--- config.mk ---
export PLATFORM = ihp-sg13g2
export DESIGN_NAME = imm_extend_unit_flat
export DESIGN_NICKNAME = d
export VERILOG_FILES = /design/src/rtl/imm_extend_unit_if.sv /design/src/rtl/imm_extend_unit.sv /design/src/flat_wrapper.sv
export SDC_FILE = /design/constraint.sdc
export NUM_CORES = 1
export LEC_CHECK = 0
export BUFFER_PORTS_ARGS = -buffer_cell sg13g2_buf_2
export CAP_MARGIN = 20
export CORE_ASPECT_RATIO = 0.7
export CORE_MARGIN = 17
export CORE_UTILIZATION = 59
export CTS_BUF_LIST = sg13g2_buf_4 sg13g2_buf_8 sg13g2_buf_16
export CTS_CLUSTER_DIAMETER = 150
export DETAILED_ROUTE_END_ITERATION = 12
export GPL_TIMING_DRIVEN = 1
export PLACE_DENSITY = 0.95
export SYNTH_ARGS = -nofsm -noshare
export SYNTH_HDL_FRONTEND = slang
export SYNTH_SLANG_ARGS = --single-unit
--- constraint.sdc ---
create_clock -name clk -period 1.35 [get_ports clk]
set_input_delay 0.0675 -clock clk [delete_from_list [all_inputs] [get_ports clk]]
set_output_delay 0.0675 -clock clk [all_outputs]
set_load 0.03 [all_outputs]
--- src/rtl/imm_extend_unit_if.sv ---
// Item stream into and out of the immediate extension unit.
// Latency: none (wires only); groups producer and consumer handshakes.
// Backpressure: in_ready from the unit, out_ready from the consumer.
interface imm_extend_unit_if #(
  parameter int IN_W  = 8,
  parameter int OUT_W = 20,
  parameter int TAG_W = 4
);
  logic             in_valid;
  logic             in_ready;
  logic [IN_W-1:0]  in_imm;
  logic [1:0]       in_mode;
  logic [TAG_W-1:0] in_tag;
  logic             out_valid;
  logic             out_ready;
  logic [OUT_W-1:0] out_data;
  logic [TAG_W-1:0] out_tag;

  // Environment side: produces raw items, consumes extended results.
  modport master (
    output in_valid, in_imm, in_mode, in_tag, out_ready,
    input  in_ready, out_valid, out_data, out_tag
  );

  // Unit side.
  modport slave (
    input  in_valid, in_imm, in_mode, in_tag, out_ready,
    output in_ready, out_valid, out_data, out_tag
  );
endinterface

--- src/rtl/imm_extend_unit.sv ---
// Immediate extension (sign/zero/sign+shift/upper) with a 2-entry result FIFO.
// Latency: 1 cycle from input acceptance to the head of the output.
// Backpressure: in_ready drops when both entries are full; it depends on the count register only.
module imm_extend_unit #(
  parameter int IN_W  = 8,
  parameter int OUT_W = 20,   // must exceed IN_W
  parameter int SHIFT = 1,    // 0 .. OUT_W-IN_W
  parameter int TAG_W = 4
) (
  input logic             clk,
  input logic             rst_n,
  imm_extend_unit_if.slave bus
);

  localparam int EXT_W = OUT_W - IN_W;

  typedef struct packed {
    logic [OUT_W-1:0] data;
    logic [TAG_W-1:0] tag;
  } entry_t;

  entry_t     mem_q [2];
  entry_t     mem_d [2];
  logic [1:0] count_q, count_d;
  logic       wr_ptr_q, wr_ptr_d;
  logic       rd_ptr_q, rd_ptr_d;

  logic [OUT_W-1:0] sext;
  logic [OUT_W-1:0] ext;
  logic             push;
  logic             pop;

  // Ready/valid come straight from the count so there is no out_ready -> in_ready path.
  assign bus.in_ready  = (count_q != 2'd2);
  assign bus.out_valid = (count_q != 2'd0);
  assign bus.out_data  = bus.out_valid ? mem_q[rd_ptr_q].data : '0;
  assign bus.out_tag   = bus.out_valid ? mem_q[rd_ptr_q].tag  : '0;

  assign push = bus.in_valid  && bus.in_ready;
  assign pop  = bus.out_valid && bus.out_ready;

  assign sext = {{EXT_W{bus.in_imm[IN_W-1]}}, bus.in_imm};

  // Extension is computed on the incoming item so the stored result is frozen at acceptance.
  always_comb begin
    ext = '0;
    case (bus.in_mode)
      2'd0:    ext = sext;
      2'd1:    ext = {{EXT_W{1'b0}}, bus.in_imm};
      2'd2:    ext = sext << SHIFT;
      default: ext = {bus.in_imm, {EXT_W{1'b0}}};
    endcase
  end

  // Next-state for storage, pointers and occupancy; simultaneous push and pop keep count.
  always_comb begin
    mem_d    = mem_q;
    wr_ptr_d = wr_ptr_q;
    rd_ptr_d = rd_ptr_q;
    count_d  = count_q;
    if (push) begin
      mem_d[wr_ptr_q].data = ext;
      mem_d[wr_ptr_q].tag  = bus.in_tag;
      wr_ptr_d             = ~wr_ptr_q;
    end
    if (pop) begin
      rd_ptr_d = ~rd_ptr_q;
    end
    if (push && !pop) begin
      count_d = count_q + 2'd1;
    end else if (!push && pop) begin
      count_d = count_q - 2'd1;
    end
  end

  // State registers; reset discards every buffered item.
  always_ff @(posedge clk or negedge rst_n) begin
    if (!rst_n) begin
      mem_q[0] <= '0;
      mem_q[1] <= '0;
      count_q  <= 2'd0;
      wr_ptr_q <= 1'b0;
      rd_ptr_q <= 1'b0;
    end else begin
      mem_q    <= mem_d;
      count_q  <= count_d;
      wr_ptr_q <= wr_ptr_d;
      rd_ptr_q <= rd_ptr_d;
    end
  end

endmodule

--- src/flat_wrapper.sv ---
// flat-port wrapper written by rule: the top's interface ports become plain ports
module imm_extend_unit_flat 
#(
  parameter int IN_W  = 8,
  parameter int OUT_W = 20,                      
  parameter int SHIFT = 1,                      
  parameter int TAG_W = 4
)
  (clk, rst_n, bus_in_valid, bus_in_imm, bus_in_mode, bus_in_tag, bus_out_ready, bus_in_ready, bus_out_valid, bus_out_data, bus_out_tag);
  imm_extend_unit_if #(.IN_W(IN_W), .OUT_W(OUT_W), .TAG_W(TAG_W)) bus_i ();
  input logic clk;
  input logic rst_n;
  input wire logic [$bits(bus_i.in_valid)-1:0] bus_in_valid;
  input wire logic [$bits(bus_i.in_imm)-1:0] bus_in_imm;
  input wire logic [$bits(bus_i.in_mode)-1:0] bus_in_mode;
  input wire logic [$bits(bus_i.in_tag)-1:0] bus_in_tag;
  input wire logic [$bits(bus_i.out_ready)-1:0] bus_out_ready;
  output wire logic [$bits(bus_i.in_ready)-1:0] bus_in_ready;
  output wire logic [$bits(bus_i.out_valid)-1:0] bus_out_valid;
  output wire logic [$bits(bus_i.out_data)-1:0] bus_out_data;
  output wire logic [$bits(bus_i.out_tag)-1:0] bus_out_tag;
  assign bus_i.in_valid = bus_in_valid;
  assign bus_i.in_imm = bus_in_imm;
  assign bus_i.in_mode = bus_in_mode;
  assign bus_i.in_tag = bus_in_tag;
  assign bus_i.out_ready = bus_out_ready;
  assign bus_in_ready = bus_i.in_ready;
  assign bus_out_valid = bus_i.out_valid;
  assign bus_out_data = bus_i.out_data;
  assign bus_out_tag = bus_i.out_tag;
  imm_extend_unit #(.IN_W(IN_W), .OUT_W(OUT_W), .SHIFT(SHIFT), .TAG_W(TAG_W)) u_core (.clk(clk), .rst_n(rst_n), .bus(bus_i));
endmodule
After elaboration in Yosys (flattened, before gate mapping)
Index checks and enable logic that the tools add are counted.
{"block": "word_totals", "regBits": 52, "input_bits": 18, "output_inout_bits": 26, "wordCells": 43}
{"block": "op_classes", "n_addsub": 2, "order_cmp": 3, "n_eq_ne": 3, "n_mux": 14, "bitwise_logic": 4, "n_reduce_logical": 10}
{"cell": "$bwmux W48", "count": 2}
{"cell": "$mux W24", "count": 4}
{"cell": "$pmux W20 S3", "count": 1}
{"cell": "$demux W24 S1", "count": 2}
{"cell": "$mux W20", "count": 1}
{"cell": "$mux W4", "count": 2}
{"cell": "$logic_and A1 B1 Y1", "count": 5}
{"cell": "$ge A2 B2 Y1 const B", "count": 2}
{"cell": "$mux W2", "count": 2}
{"cell": "$not A1 Y2", "count": 2}
{"cell": "$reduce_bool A2 Y1", "count": 2}
{"cell": "$add A2 B1 Y2 const B", "count": 1}
{"cell": "$eq A2 B1 Y1 const B", "count": 1}
{"cell": "$eq A2 B2 Y1 const B", "count": 1}
{"cell": "$logic_not A1 Y1", "count": 2}
{"cell": "$logic_not A2 Y1", "count": 1}
{"cell": "$lt A2 B1 Y1 const B", "count": 1}
{"cell": "$ne A2 B2 Y1 const B", "count": 1}
{"cell": "$not A1 Y1", "count": 2}
{"cell": "$sub A2 B1 Y2 const B", "count": 1}

Longest topological paths before layout
Gate-level depths: netlist of run 1.
{"block": "logic_depth", "depth_word": 7, "depth_mapped": 6, "ltp_nobuf": 4}

Least setup slack after synthesis of run 1
Ideal clock, no wire load.
{"block": "synth_path", "kind": "reg2out", "startpoint": "register u_core.rd_ptr_q", "endpoint": "output port bus_out_data[10]", "t_arrival_ns": 0.972, "required_ns": 1.283, "slack_ns": 0.310, "path_stages_with_launch": 6, "path_buffers": 3, "path_cell_list": "dfrbpq_1 buf_1 buf_1 nand2_1 a21oi_1 buf_1"}
{"block": "synth_via", "elab_chain_len": 5}
{"item": "from (decl)", "line": "imm_extend_unit.sv:26", "text": "logic rd_ptr_q, rd_ptr_d;"}
{"item": "from (signal assigned)", "line": "imm_extend_unit.sv:88", "text": "rd_ptr_q <= rd_ptr_d;"}
{"item": "$not A1 Y2 (implied by the code)", "line": "imm_extend_unit.sv:36", "text": "assign bus.out_data = bus.out_valid ? mem_q[rd_ptr_q].data : '0;"}
{"item": "$mux W24 (implied by the code)", "line": "imm_extend_unit.sv:36"}
{"item": "$mux W24 (2 in series)"}
{"item": "$mux W20", "line": "imm_extend_unit.sv:36"}
{"item": "to (decl)", "line": "flat_wrapper.sv:20", "text": "output wire logic [$bits(bus_i.out_data)-1:0] bus_out_data;"}
No other way between the ends. The select of a mux whose other input is x is not followed.

Worst setup path after layout of run 1
{"block": "layout_path", "startpoint": "register u_core.rd_ptr_q", "endpoint": "output port bus_out_data[3]"}
Same word-level chain as after synthesis.

==> results of run 1 <==
## final cells by class
| cell class | count | share of cell area [%] |
|---|---|---|
| sequential | 46 | 46.6 |
| clock buffer | 9 | 2.70 |
| inverter | 3 | 0.375 |
| timing repair buffer | 73 | 13.3 |
| clock inverter | 2 | 0.225 |
| multi-input combinational | 150 | 36.8 |
## flip-flops by register name, indices dropped and copies added (netlist names)
register	flops
u_core.rd_ptr_q	1
u_core.count_q	2
u_core.wr_ptr_q	1
u_core.mem_q	42
## worst max-delay path: stages (launching register included)
cell and delay, ps:
sg13g2_dfrbpq_1 240, sg13g2_buf_1 200, sg13g2_buf_1 200, sg13g2_nand2_1 90
sg13g2_a21oi_1 80, sg13g2_buf_2 130
## power by group
| part | switching, mW | internal [mW] |
|---|---|---|
| clock | 0.287 | 0.249 |
| combinational | 0.961 | 0.911 |
| sequential | 0.244 | 2.71 |
| total | 1.49 | 3.88 |
## synth_stat cells (all sizes together)
cell / count
o21ai: 5
dfrbpq: 46
nor3: 1
nand2b: 23
and2: 4
a21oi: 24
mux2: 42
xnor2: 1
nand2: 21
buf: 17
a21o: 14
nor2b: 12
inv: 3
and3: 1
nor2: 2
## through the flow
step / total power, mW / area [µm²] / std cells / utilization (%) / hold WS (ps)
after global routing: 5.64 / 4840 / 283 / 70.2 / 0.0863
after floorplan: 4.33 / 4300 / 216 / - / 149
after global placement: 4.78 / 4690 / 272 / 68.1 / 258
after detailed placement: 4.86 / 4690 / 272 / 68.1 / 259
final: 5.37 / 4840 / 283 / 70.2 / 21.7
after CTS: 5.41 / 4830 / 283 / 70.1 / 10.5
## worst paths after layout
check                                   from                 to  slack, ps  cells past startpoint
setup / recovery             u_core.rd_ptr_q    bus_out_data[3]        110                      5
min in group clk               bus_in_tag[3]   u_core.mem_q[27]         40                      2
hold / removal                         rst_n  u_core.count_q[0]         20                      1
setup reg to reg           u_core.count_q[1]   u_core.mem_q[31]        190                      4
hold reg to reg              u_core.mem_q[8]    u_core.mem_q[8]        320                      1
max in group asynchronous              rst_n    u_core.mem_q[8]        880                      3
## layer usage
layer / wire length [µm] / track usage (%) / vias to the layer above
Metal1: - / - / 907
Metal3: 3350 / 12.3 / 33
Metal5: 0 / 0 / -
Metal4: 159 / 0 / 0
Metal2: 4080 / 19.4 / 768
## cells by family after synthesis
logic type	Yosys count	share of synthesized area [%]
flip-flops	46	52.4
XOR/XNOR	1	0.338
AND/OR/NAND/NOR	64	13.0
AO/OA/AOI/OAI	43	10.3
multiplexers	42	17.8
buffers and inverters	20	6.25
==> impl_metrics.toml, run 1 <==
[critical_path]
worst-setup-path-type = "reg2out"
startpoint_type_of_the_worst_setup_path = "flop"
timing.critical_path.required_ps = 1280
arrival_ps = 1170
crit_path_max_fanout = 8
worstSetupEndpointType = "output pin"

[synthesis]
synth.lib_cells_used.distinct = 21
post_synth.cell_area_avg_um2 = 19.9
yosys_warnings = 1
number_of_storage_elements_in_the_synthesis_netlist = 46
syn_area_um2 = 4300
synth_top_cell_by_area = "sg13g2_dfrbpq_1"
synth_top_area_share_pct = 52.4
number_of_instances_in_the_synthesized_netlist = 216
synth_top_cells_by_area = "sg13g2_dfrbpq_1 52%, sg13g2_mux2_1 17%, sg13g2_a21oi_1 5.1%"
post_synthesis_net_count = 234
synth_seq_area_share_pct = 52.4

[placement]
post_placement_worst_setup_slack_ps = 204
placement.io_buffers = 43
place.detailed.hpwl_um = 5910
place_congestion = 0.495

[timing]
max_fanout_violation_count = 0
max_slew.worst_pin.slew_ps = 340
grt_setup_unrepaired = "no"
setup-tns-final_ps = 0
setup_viol = 0
final_period_minus_worst_setup_slack_ps = 1240
max_slew_margin_pct = 86.4
timing.fmax_mhz = 807
worst_clock_skew_ps = 1.81
finalWorstSetupSlack_ps = 111
finalHoldViolations = 0
timing_max_transition_violations_final = 0
final.period_utilization_pct = 91.8

[cts]
cts_inserted_buffers = 9
clk_path_buf_depth = 2
setup_repair_bufs_after_cts = 0
cts_resized = 0
tritoncts = "done"
clkSinkCount = 46
cts_root_buf = "sg13g2_buf_4"
post_cts_hold_buffers = 0
htreeDepth = 3
path_clk_slew_ps = 40
worst_skew_late_latency_ps = 230

[min_path]
worstHoldPathType = "in2async"

[die]
taps = 0
die_height_um = 105
coreArea_um2 = 6890
ios = 44
die_width_um = 136
initial_core_util_pct = 62.4
std_cell_rows = 18
die_area_um2 = 14300

[global_route]
grt_first_pass_wirelength_um = 12000
grt_start_max_net_pins = 9
globalRouteOverflowTotal = 0
grt_util_all_layers_pct = 7.73
grt_antenna_before_repair = 0
via_count_of_the_first_global_routing_pass = 1863

[power]
peakVddDrop_v = 0.0175
power_density_nw_per_um2 = 1110
leakage_nw = 159

[detailed_routing]
detailedRoute.firstPassIterationCount = 4
detailedRoute.firstIterationViolations = 106
route.detailed.wl_per_inst_um = 26.8
detail-route-antenna-nets = 0
detail_route.drc_violations = 0
avgViaCountPerCell = 6.04
wl_um = 7580
vias = 1708

[layout]
insertedDiodeCount = 0
most-common-layout-cells = "46 x sg13g2_dfrbpq_1, 45 x sg13g2_buf_2, 41 x sg13g2_mux2_1, 25 x sg13g2_buf_1, 24 x sg13g2_a21oi_1"
multi_input_area_um2 = 1780
share_of_cells_above_drive_strength_1_pct = 22.3
layout.filler_cells = 317
finalNetCount = 301
layout_commonest_cell = "sg13g2_dfrbpq_1"
final-seq-area_um2 = 2250
syn_to_final_growth_pct = 12.5

[flow_run]
cap_violations = 0

[outcome]
status = "finished clean"
Power figures use the tool's default switching activity.
==> inputs of run 2 (changes only) <==
CORE_UTILIZATION = 56   (was 59)
PLACE_DENSITY = 0.92   (was 0.95)
clock period = 1.4 ns   (was 1.35 ns; I/O delays follow)
==> run 2 against run 1 <==
  * Routed wire length is 1.5% lower
  * Clock skew is 2.0 ps higher
  * Non-clock buffer count is 6 lower
  * Sequential share of layout area is 0.14 points higher
  * Worst hold slack better by 11 ps
  * Final area is 0.30% lower
  * Combinational power is 3% lower
  * Register-to-register slack better by 40 ps
  * Global-route usage is 0.23 points lower
  * Die area is 3.8% higher
  * Critical path type unchanged
==> impl_metrics.toml, run 2 (synthesized netlist as in run 1, its figures left out) <==
[cts]
cts_inserted_buffers = 9
worst_skew_late_latency_ps = 230
clk_path_buf_depth = 2
path_clk_slew_ps = 40
post_cts_hold_buffers = 0
clkSinkCount = 46
cts_resized = 0
cts_root_buf = "sg13g2_buf_4"
setup_repair_bufs_after_cts = 0
tritoncts = "done"
htreeDepth = 3

[placement]
place.detailed.instances = 266
placement.io_buffers = 43
place.detailed.hpwl_um = 5880
place_congestion = 0.487

[timing]
max_slew_margin_pct = 83.3
finalHoldViolations = 0
worst_clock_skew_ps = 3.85
timing.fmax_mhz = 814
setup_viol = 0
final.period_utilization_pct = 87.8
grt_setup_unrepaired = "no"
timing_max_transition_violations_final = 0
setup-tns-final_ps = 0
max_fanout_violation_count = 0
max_slew.worst_pin.slew_ps = 419
final_period_minus_worst_setup_slack_ps = 1230

[critical_path]
crit_path_max_fanout = 8
worstReg2RegEnd = "u_core.mem_q[35]"
startpoint_type_of_the_worst_setup_path = "flop"
worst-setup-path-type = "reg2out"
worst_r2r_path_depth = 4
worstSetupEndpointType = "output pin"
worst_r2r_startpoint = "u_core.count_q[0]"
arrival_ps = 1160
regToRegSetupSlack_ps = 230
timing.critical_path.required_ps = 1330

[layout]
share_of_cells_above_drive_strength_1_pct = 22.4
final-seq-area_um2 = 2250
largest_reg_flops = 42
largest_registers = "u_core.mem_q: 42 flops, u_core.count_q: 2 flops"
insertedDiodeCount = 0
finalNetCount = 295
regMostFlops = "u_core.mem_q"
final_cells = 277
most-common-layout-cells = "46 x sg13g2_dfrbpq_1, 44 x sg13g2_buf_2, 41 x sg13g2_mux2_1, 24 x sg13g2_a21oi_1, 23 x sg13g2_nand2b_1"
layout_commonest_cell = "sg13g2_dfrbpq_1"
multi_input_area_um2 = 1780
layout.filler_cells = 329
syn_to_final_growth_pct = 12.2

[global_route]
grt_antenna_before_repair = 0
grt_util_all_layers_pct = 7.50
grt_first_pass_wirelength_um = 11900
globalRouteOverflowTotal = 0
grt_start_max_net_pins = 9
via_count_of_the_first_global_routing_pass = 1824

[detailed_routing]
vias = 1673
detailedRoute.firstPassIterationCount = 4
detail_route.drc_violations = 0
route.detailed.wl_per_inst_um = 27.0
wl_um = 7470
detail-route-antenna-nets = 0
avgViaCountPerCell = 6.04
detailedRoute.firstIterationViolations = 61
dr_wl_metal4_um = 247
detail_route.wirelength.metal2_um = 3860
metal3_wirelength_um = 3360

[die]
die_width_um = 139
initial_core_util_pct = 60.7
die_area_um2 = 14900
std_cell_rows = 18
taps = 0
ios = 44
coreArea_um2 = 7090
die_height_um = 107

[min_path]
hp-start = "bus_out_ready"
worstHoldPathType = "in2reg"
min_path_cells = 2
holdPathEnd = "u_core.count_q[1]"

[outcome]
status = "finished clean"

[power]
leakage_nw = 174
totalPowerFinal_mw = 5.18
peakVddDrop_v = 0.0151
power_density_nw_per_um2 = 1070

[flow_run]
cap_violations = 0
-- run 2: cell count changes in the layout (fill, tap and decap cells not counted) --
| cell | delta |
|---|---|
| sg13g2_buf_1 | -6 |
| sg13g2_nor2_1 | +1 |
| sg13g2_buf_4 | -2 |
| sg13g2_buf_8 | +3 |
| sg13g2_buf_2 | -1 |
| sg13g2_nor2_2 | -1 |
-- run 2: metrics by stage --
stage | area, µm² | utilization, % | setup slack [ps] | hold WS, ps
floorplan | 4300 | - | 358 | 151
global placement | 4680 | 66.0 | 327 | 268
detailed placement | 4680 | 66.0 | 247 | 271
CTS | 4820 | 68.0 | 148 | 20.2
global route | 4820 | 68.0 | 22.3 | 12.3
finish | 4820 | 68.0 | 171 | 32.3
-- run 2: worst max path at each step --
| stage | from | end | slack [ps] | cells past startpoint |
|---|---|---|---|---|
| finish | u_core.count_q[0] | bus_out_data[13] | 170 | 5 |
| CTS | u_core.rd_ptr_q | bus_out_data[19] | 150 | 5 |
| global route | u_core.rd_ptr_q | bus_out_data[19] | 20 | 5 |
| global placement | u_core.count_q[1] | u_core.mem_q[31] | 330 | 4 |
| detailed placement | u_core.count_q[0] | u_core.mem_q[35] | 250 | 4 |
| floorplan | u_core.rd_ptr_q | bus_out_data[10] | 360 | 5 |
-- run 2: area by class of cell --
| type | count | area share [%] |
|---|---|---|
| clock buffers | 9 | 2.71 |
| multi-input cells | 150 | 36.8 |
| clock inverters | 2 | 0.226 |
| repair buffers | 67 | 13.1 |
| inverters | 3 | 0.376 |
| flip-flops and latches | 46 | 46.7 |
-- run 2: routing by layer --
metal / vias up / part of all wire [%] / GRT usage, %
Metal2: 747 / 52 / 19.4
Metal3: 39 / 45 / 11.7
Metal1: 887 / - / -
Metal5: - / 0 / 0
Metal4: 0 / 3.3 / 0.199
-- run 2: power breakdown --
part / switching [mW] / internal [mW]
logic: 0.927 / 0.890
registers: 0.230 / 2.62
clock network: 0.276 / 0.240
total: 1.43 / 3.75
-- run 2: critical path, stage by stage, from the launching register on --
cell	delay (ps)
sg13g2_dfrbpq_1	240
sg13g2_nor2_1	130
sg13g2_buf_1	170
sg13g2_buf_1	200
sg13g2_a21oi_1	70
sg13g2_buf_2	120
==> inputs of run 3 (changes only) <==
CORE_ASPECT_RATIO = unset   (was 0.7)
==> run 3 against run 2 <==
  * Final cell count up 0.72%
  * Non-clock buffer count grew 2
  * Critical path depth stayed put
  * Register-to-register slack lost 20 ps
  * Routed wire length shrank 3.5%
  * Clock-buffer cell count stayed put
  * Setup slack lost 21 ps
  * Sequential power is essentially flat
  * First-iteration DRC count increased by 36%
  * Critical path type unchanged
  * Highest routed layer is now Metal5
==> impl_metrics.toml, run 3 (synthesized netlist as in run 1, its figures left out) <==
[outcome]
status = "finished clean"

[die]
die_width_um = 122
initial_core_util_pct = 59.5
taps = 0
coreArea_um2 = 7220
die_height_um = 122
die_area_um2 = 14800
std_cell_rows = 22
ios = 44

[critical_path]
worst_path_largest_cell_delay_ps = 250
startpoint_type_of_the_worst_setup_path = "flop"
worst-setup-path-type = "reg2out"
worstSetupEndpointType = "output pin"
timing.critical_path.required_ps = 1330
worstPathBufferInverterCount = 3
crit_path_frequent_cell = "sg13g2_buf_1"
cp_top_family = "buffers and inverters"
cp_slowest_cell = "sg13g2_dfrbpq_1"
arrival_ps = 1180
crit_path_max_fanout = 8
path_cells = "buf_1 -> buf_1 -> nand2_1 -> a21oi_1 -> buf_2"

[cts]
clkSinkCount = 46
post_cts_hold_buffers = 0
htreeDepth = 3
worst_skew_late_latency_ps = 230
cts_root_buf = "sg13g2_buf_4"
tritoncts = "done"
cts_inserted_buffers = 9
clk_path_buf_depth = 2
path_clk_slew_ps = 40

[layout]
largest_reg_flops = 42
insertedDiodeCount = 0
share_of_cells_above_drive_strength_1_pct = 21.5
final-seq-area_um2 = 2250
final_cells = 279
multi_input_area_um2 = 1780
finish.utilization_pct = 66.1
regMostFlops = "u_core.mem_q"
layout.filler_cells = 359
syn_to_final_growth_pct = 11.1
finalNetCount = 297
layout_commonest_cell = "sg13g2_dfrbpq_1"
largest_registers = "u_core.mem_q: 42 flops, u_core.count_q: 2 flops"
most-common-layout-cells = "46 x sg13g2_dfrbpq_1, 45 x sg13g2_buf_2, 41 x sg13g2_mux2_1, 24 x sg13g2_a21oi_1, 24 x sg13g2_buf_1"

[placement]
place_congestion = 0.520
place.detailed.instances = 268
placement.io_buffers = 43
place.detailed.hpwl_um = 5760

[timing]
final_period_minus_worst_setup_slack_ps = 1250
setup_viol = 0
final.period_utilization_pct = 89.3
max_slew.worst_pin.slew_ps = 242
grt_setup_unrepaired = "no"
worst_clock_skew_ps = 5.68
max_slew_margin_pct = 90.3
timing_max_transition_violations_final = 0
max_fanout_violation_count = 0
timing.fmax_mhz = 800
setup-tns-final_ps = 0
finalHoldViolations = 0

[power]
totalPowerFinal_mw = 5.12
power_density_nw_per_um2 = 1070
peakVddDrop_v = 0.00601
leakage_nw = 181

[detailed_routing]
detail-route-antenna-nets = 0
detail_route.drc_violations = 0
route.detailed.wl_per_inst_um = 25.8
detailedRoute.firstPassIterationCount = 4
wl_um = 7210
avgViaCountPerCell = 5.90
detailedRoute.firstIterationViolations = 83
vias = 1645

[global_route]
via_count_of_the_first_global_routing_pass = 1757
globalRouteOverflowTotal = 0
grt_antenna_before_repair = 0
grt_util_all_layers_pct = 7.05
grt_first_pass_wirelength_um = 11300
grt_start_max_net_pins = 9

[min_path]
worstHoldPathType = "in2reg"

[flow_run]
cap_violations = 0
run 3: final cells by class:
class | instances | share of cell area (%)
Sequential cell | 46 | 47.2
Multi-Input combinational cell | 150 | 37.3
Timing Repair Buffer | 69 | 12.2
Clock buffer | 9 | 2.74
Inverter | 3 | 0.380
Clock inverter | 2 | 0.228
run 3: worst paths after layout:
path	start	end	slack [ps]	cells after the start
setup / recovery	u_core.rd_ptr_q	bus_out_data[4]	150	5
min in group asynchronous	rst_n	u_core.mem_q[34]	70	1
hold / removal	bus_out_ready	u_core.count_q[1]	40	2
max in group asynchronous	rst_n	u_core.mem_q[23]	880	3
hold reg to reg	u_core.mem_q[5]	u_core.mem_q[5]	320	1
setup reg to reg	u_core.count_q[1]	u_core.mem_q[0]	210	5
run 3: metal layers:
metal	share of wire (%)	vias up	wire length [µm]	GRT usage (%)
Metal5	0.069	-	5	0
Metal2	60	710	4330	20.1
Metal4	2.5	2	181	0
Metal1	-	892	-	-
Metal3	37	41	2690	9.40
run 3: power breakdown:
| part | internal (mW) | switching [mW] | total [mW] |
|---|---|---|---|
| Clock | 0.240 | 0.274 | 0.515 |
| Sequential | 2.62 | 0.235 | 2.85 |
| Combinational | 0.846 | 0.909 | 1.76 |
| Total | 3.70 | 1.42 | 5.12 |
run 3: metrics by stage:
step / hold WS, ps / setup slack [ps] / area, µm²
6_report: 41.3 / 150 / 4780
5_1_grt: 25.5 / 46.9 / 4780
4_1_cts: 32.8 / 92.4 / 4770
3_5_place_dp: 261 / 229 / 4630
3_3_place_gp: 266 / 304 / 4630
2_1_floorplan: 151 / 358 / 4300
run 3: what timing repair did:
action / in CTS / in global routing
resized for setup: 0 / 1
setup buffers: 0 / 0
setup endpoints to repair: 0 / 15
